==> src/rtl/lcd_controller.sv <==
`default_nettype none
//------------------------------------------------------------------------------
// lcd_controller: HD44780 4-bit write-only driver with built-in power-on init.
// Option: define LCD_CURSOR_EN for cursor and blink on at init.
// Revision: 1.0
//------------------------------------------------------------------------------
module lcd_controller #(
  parameter int T_POWERUP = 750000,
  parameter int T_INIT1   = 205000,
  parameter int T_INIT2   = 5000,
  parameter int T_SETUP   = 2,
  parameter int T_E_HIGH  = 12,
  parameter int T_NIB_GAP = 50,
  parameter int T_CMD     = 2000,
  parameter int T_LONG    = 82000
) (
  input  logic       clkLcd,
  input  logic       reset,
  input  logic [7:0] data_in,
  input  logic       rs,
  input  logic       send,
  output logic       busy,
  output logic       lcd_rs,
  output logic       lcd_e,
  output logic [3:0] lcd_data
);

  function automatic int mx(input int a, input int b);
    return (a > b) ? a : b;
  endfunction

  localparam int T_MAX = mx(mx(mx(T_POWERUP, T_INIT1), mx(T_INIT2, T_SETUP)),
                            mx(mx(T_E_HIGH, T_NIB_GAP), mx(T_CMD, T_LONG)));
  localparam int CNT_W = ($clog2(T_MAX + 1) > 20) ? $clog2(T_MAX + 1) : 20;

`ifdef LCD_CURSOR_EN
  localparam logic [7:0] DISP_CTRL = 8'h0F;
`else
  localparam logic [7:0] DISP_CTRL = 8'h0C;
`endif

  // A state lasting t cycles is entered with t-1 loaded into the down-counter.
  function automatic logic [CNT_W-1:0] ld(input int t);
    return (t > 1) ? CNT_W'(t - 1) : '0;
  endfunction

  typedef enum logic [3:0] {
    POWERUP   = 4'd0,
    INIT_NIB  = 4'd1,
    INIT_WAIT = 4'd2,
    INIT_BYTE = 4'd3,
    IDLE      = 4'd4,
    SETUP     = 4'd5,
    E_HIGH    = 4'd6,
    NIB_GAP   = 4'd7,
    SETTLE    = 4'd8
  } state_t;

  state_t           state;
  logic [CNT_W-1:0] cnt;
  logic [2:0]       init_step;
  logic             init_done;
  logic [7:0]       byte_q;
  logic             byte_rs;
  logic             nib_idx;

  logic [3:0]       init_nib;
  logic [CNT_W-1:0] init_wait;
  logic [7:0]       init_byte;
  logic             long_settle;
  logic             nibble_only;

  // Steps 0..3 are lone 8-bit-mode nibbles, steps 4..7 are full bytes.
  always_comb begin
    init_nib = (init_step == 3'd3) ? 4'h2 : 4'h3;
    case (init_step[1:0])
      2'd0:    init_wait = ld(T_INIT1);
      2'd1:    init_wait = ld(T_INIT2);
      default: init_wait = ld(T_CMD);
    endcase
    case (init_step[1:0])
      2'd0:    init_byte = 8'h28;
      2'd1:    init_byte = DISP_CTRL;
      2'd2:    init_byte = 8'h06;
      default: init_byte = 8'h01;
    endcase
    long_settle = !byte_rs && (byte_q[7:2] == 6'd0);
    nibble_only = !init_done && !init_step[2];
  end

  assign busy = (state != IDLE) | send;

  always_ff @(posedge clkLcd or posedge reset) begin
    if (reset) begin
      state     <= POWERUP;
      cnt       <= ld(T_POWERUP);
      init_step <= 3'd0;
      init_done <= 1'b0;
      byte_q    <= 8'h00;
      byte_rs   <= 1'b0;
      nib_idx   <= 1'b0;
      lcd_rs    <= 1'b0;
      lcd_e     <= 1'b0;
      lcd_data  <= 4'h0;
    end else begin
      case (state)
        POWERUP: begin
          if (cnt == '0) state <= INIT_NIB;
          else           cnt   <= cnt - 1'b1;
        end

        INIT_NIB: begin
          lcd_rs   <= 1'b0;
          lcd_data <= init_nib;
          cnt      <= ld(T_SETUP);
          state    <= SETUP;
        end

        INIT_WAIT: begin
          if (cnt == '0) begin
            init_step <= init_step + 3'd1;
            state     <= (init_step == 3'd3) ? INIT_BYTE : INIT_NIB;
          end else begin
            cnt <= cnt - 1'b1;
          end
        end

        INIT_BYTE: begin
          byte_q   <= init_byte;
          byte_rs  <= 1'b0;
          lcd_rs   <= 1'b0;
          lcd_data <= init_byte[7:4];
          nib_idx  <= 1'b0;
          cnt      <= ld(T_SETUP);
          state    <= SETUP;
        end

        IDLE: begin
          if (send) begin
            byte_q   <= data_in;
            byte_rs  <= rs;
            lcd_rs   <= rs;
            lcd_data <= data_in[7:4];
            nib_idx  <= 1'b0;
            cnt      <= ld(T_SETUP);
            state    <= SETUP;
          end
        end

        SETUP: begin
          if (cnt == '0) begin
            lcd_e <= 1'b1;
            cnt   <= ld(T_E_HIGH);
            state <= E_HIGH;
          end else begin
            cnt <= cnt - 1'b1;
          end
        end

        E_HIGH: begin
          if (cnt == '0) begin
            lcd_e <= 1'b0;
            if (nibble_only) begin
              cnt   <= init_wait;
              state <= INIT_WAIT;
            end else if (!nib_idx) begin
              cnt   <= ld(T_NIB_GAP);
              state <= NIB_GAP;
            end else begin
              cnt   <= long_settle ? ld(T_LONG) : ld(T_CMD);
              state <= SETTLE;
            end
          end else begin
            cnt <= cnt - 1'b1;
          end
        end

        NIB_GAP: begin
          if (cnt == '0) begin
            nib_idx  <= 1'b1;
            lcd_data <= byte_q[3:0];
            cnt      <= ld(T_SETUP);
            state    <= SETUP;
          end else begin
            cnt <= cnt - 1'b1;
          end
        end

        SETTLE: begin
          if (cnt == '0) begin
            if (init_done) begin
              state <= IDLE;
            end else if (init_step == 3'd7) begin
              init_done <= 1'b1;
              init_step <= 3'd0;
              state     <= IDLE;
            end else begin
              init_step <= init_step + 3'd1;
              state     <= INIT_BYTE;
            end
          end else begin
            cnt <= cnt - 1'b1;
          end
        end

        default: state <= POWERUP;
      endcase
    end
  end

endmodule
`default_nettype wire

==> config.mk <==
export PLATFORM = asap7
export DESIGN_NAME = lcd_controller
export DESIGN_NICKNAME = d
export VERILOG_FILES = /design/src/rtl/lcd_controller.sv
export SDC_FILE = /design/constraint.sdc
export NUM_CORES = 1
export LEC_CHECK = 0
export BUFFER_PORTS_ARGS = -buffer_cell BUFx4_ASAP7_75t_R
export CORE_ASPECT_RATIO = 1.1
export CORE_MARGIN = 3
export CORE_UTILIZATION = 28
export CORNER = BC
export CTS_CLUSTER_SIZE = 40
export DETAILED_ROUTE_END_ITERATION = 10
export SLEW_MARGIN = 0
export SYNTH_ARGS = -nofsm -noshare
export SYNTH_HDL_FRONTEND = slang
export SYNTH_SLANG_ARGS = --single-unit
export TNS_END_PERCENT = 10
==> constraint.sdc <==
# times in ps, capacitances in fF
create_clock -name clkLcd -period 320 [get_ports clkLcd]
set_input_delay 64 -clock clkLcd [delete_from_list [all_inputs] [get_ports clkLcd]]
set_output_delay 64 -clock clkLcd [all_outputs]
set_load 2 [all_outputs]
==> flow_summary.ini <==
[timing]
tns_ps = 0
final-setup-viol-count = 0
finClkSkew_ps = 3.11
slew-limit-headroom_pct = 61.7
final_max_slew_viol_count = 0
worst_slew_pin_slew_ps = 123
max_freq_mhz = 3360
hold_viol = 0
min_period_ps = 298
rsz0062_at_grt = no
finalCritPeriodShare_pct = 93.1

[critical_path]
setup.worst_path.start = state[2]
ff2ff_path_depth = 7
crit_required_ps = 256
start_kind = flip-flop
worst-endpoint-arrival_ps = 234
r2r_start = cnt[0]
path_class = flip-flop to output pin
endpoint_kind = output pin
r2r_setup_slack_ps = 49
reg2reg_to = cnt[7]
crit_fanout = 12

[final_layout]
diodes = 0
final_nets = 403
register_area_um2 = 16.7
n_fill_cell = 772
multi_input_area_um2 = 25.3
post_route_cells_drive_above_1_share_pct = 26.6
syn_to_final_growth_pct = 12.2

[placement]
gp_congestion = 0.554
dpl.hpwl_um = 753
numPortBuffers = 18

[detailed_routing]
wl_m4_um = 46
wl_per_cell_um = 2.03
dr.pass1.iters = 4
wl_m3_um = 517
wl_m2_um = 369
drt_iter0_markers = 80
avgViaCountPerCell = 6.82
remaining_drc_errors = 0
drtAntennaViolNets = 0
drt_wl_total_um = 987
num_vias = 3323

[logic_synthesis]
synth_cell_types = 37
synthTopCellsByArea = DFFASRHQNx1 (36%), AO21x1 (5.9%), AND3x1 (4.4%)
synth_area_leader_cell = DFFASRHQNx1
yosys_warnings = 1
synth-seq-area-share_pct = 36.4
synth_most_common_cell = DFFASRHQNx1
async_flop_share_pct = 100
synth_commonest_cells = DFFASRHQNx1 (44), INVx1 (34), AO21x1 (31)
ys_ff_latch = 44
synth_area_um2 = 45.8
synth_top_area_share_pct = 36.4
syn-instance-count = 340
synth_flop_cell = DFFASRHQNx1
avgSynthCellArea_um2 = 0.135

[worst_hold_path]
hp-class = flip-flop to flip-flop
hold_start = cnt[19]
hold-path-endpoint = cnt[19]
whs_path_depth = 1

[global_route]
grt_use_total_pct = 3.36
grt_pass1_wl_mm = 1.55
grt_pass1_vias = 2940
grt.overflow.total = 0
grt_max_degree = 45

[clock_network]
htreeDepth = 2
cts_sinks = 44
cts.repair.resized = 0
numCtsBuffers = 5
clock-root-buffer = BUFx4
clkSlewWorstSetupHoldPaths_ps = 20
cts.repair_timing.setup_buffer_count = 0
cts_tree = built
cts_hold_buf = 0
clock_latency_ps = 43
clock_path_buffers = 2

[power_and_ir_drop]
vdd_drop_max_uv = 2260
p_seq_share_pct = 50.5
finalPower_uw = 293
clkPwrFrac_pct = 44.0
swShare_pct = 26.3
intPower_uw = 216
p_comb_share_pct = 5.5
power_density_nw_per_um2 = 5710
netSwitchingPower_uw = 77.2
p_leak_nw = 32.4

[die]
io_pins = 19
die_h_um = 19.4
core_area_um2 = 157
die_width_um = 18.2
die_area_um2 = 353
start_util_pct = 29.1
num_rows = 48

[status]
outcome = completed

[flow_run]
drv_cap = 0
==> cell families (layout without fill, tap and decap cells) <==
group                     after synthesis  count (layout)  synth area share, %
other                                   1              44               0.0955
xor gates and xnor gates                5               5                 1.75
buffers and inverters                  56              64                 8.18
AOI/OAI and AO/OA                     120             120                 29.4
and+or+nand+nor                       114             114                 24.1
DFF                                    44              44                 36.4
==> layout make-up <==
cell class / count / area share [%]
Inverter: 34 / 2.90
Sequential cell: 44 / 32.5
Clock buffer: 7 / 1.59
Tie cell: 44 / 3.75
Multi-Input combinational cell: 239 / 49.3
Timing Repair Buffer: 23 / 4.54
Tap cell: 96 / 5.45
==> layer usage <==
layer / up-vias / part of all wire, % / GRT usage, %
M5: 0 / 5.5 / 1.63
M4: 29 / 4.7 / 0.425
M2: 1883 / 37 / 7.28
M1: 1264 / - / -
M3: 147 / 52 / 6.88
M7: - / 0 / 0
M6: 0 / 0 / 0
==> worst max-delay path, cell delays in order, from the launching register on <==
cell	delay, ps
DFFASRHQNx1	73
INVx1	38
AND3x1	27
AND2x2	20
INVx1	10
BUFx4	21
==> how the worst max path moves through the flow <==
stage | end | slack (ps) | cells past startpoint
floorplan | cnt[0] | 91 | 7
global placement | cnt[7] | 60 | 7
detailed placement | cnt[6] | 57 | 7
CTS | busy | 23 | 5
global route | busy | 13 | 5
finish | busy | 22 | 5
==> power by group through the flow <==
stage	sequential, mW	clock (mW)	combinational [mW]
finish	0.148	0.129	0.0160
global route	0.148	0.137	0.0172
CTS	0.148	0.132	0.0161
detailed placement	0.153	0	0.0160
global placement	0.153	0	0.0159
floorplan	0.153	0	0.00902
==> through the flow <==
stage / setup slack, ps / area, um2 / hold WS (ps) / utilization [%] / cells
6_report: 22.2 / 51.4 / 37.0 / 32.6 / 487
3_5_place_dp: 57.3 / 50.5 / 36.7 / 32.1 / 480
5_1_grt: 13.2 / 51.4 / 38.5 / 32.6 / 487
3_3_place_gp: 59.7 / 50.5 / 36.4 / 32.1 / 480
2_1_floorplan: 91.4 / 47.7 / 34.9 / - / 383
4_1_cts: 23.3 / 51.4 / 36.9 / 32.6 / 487
==> cells in the final DEF, fill, tap and decap left out, drive strengths merged, types with 7 or more instances in the layout <==
cell,netlist,final
INV,34,34
BUF,22,30
NAND2,21,21
AND2,18,18
AO32,8,8
OAI21,15,15
NOR2,15,15
OA21,18,18
OR3,10,10
TIEHI,1,44
AO21,32,32
OR2,7,7
AOI21,16,16
AND3,24,24
OA211,11,11
DFFASRHQN,44,44
AND4,11,11
AO22,7,7
==> sequential cells by signal, summed over array words and instances (netlist names) <==
name	cells
state	4
init_step	3
cnt	20
lcd_e	1
byte_rs	1
byte_q	8
lcd_rs	1
init_done	1
nib_idx	1
lcd_data	4
(Power assumes the default switching activity.)
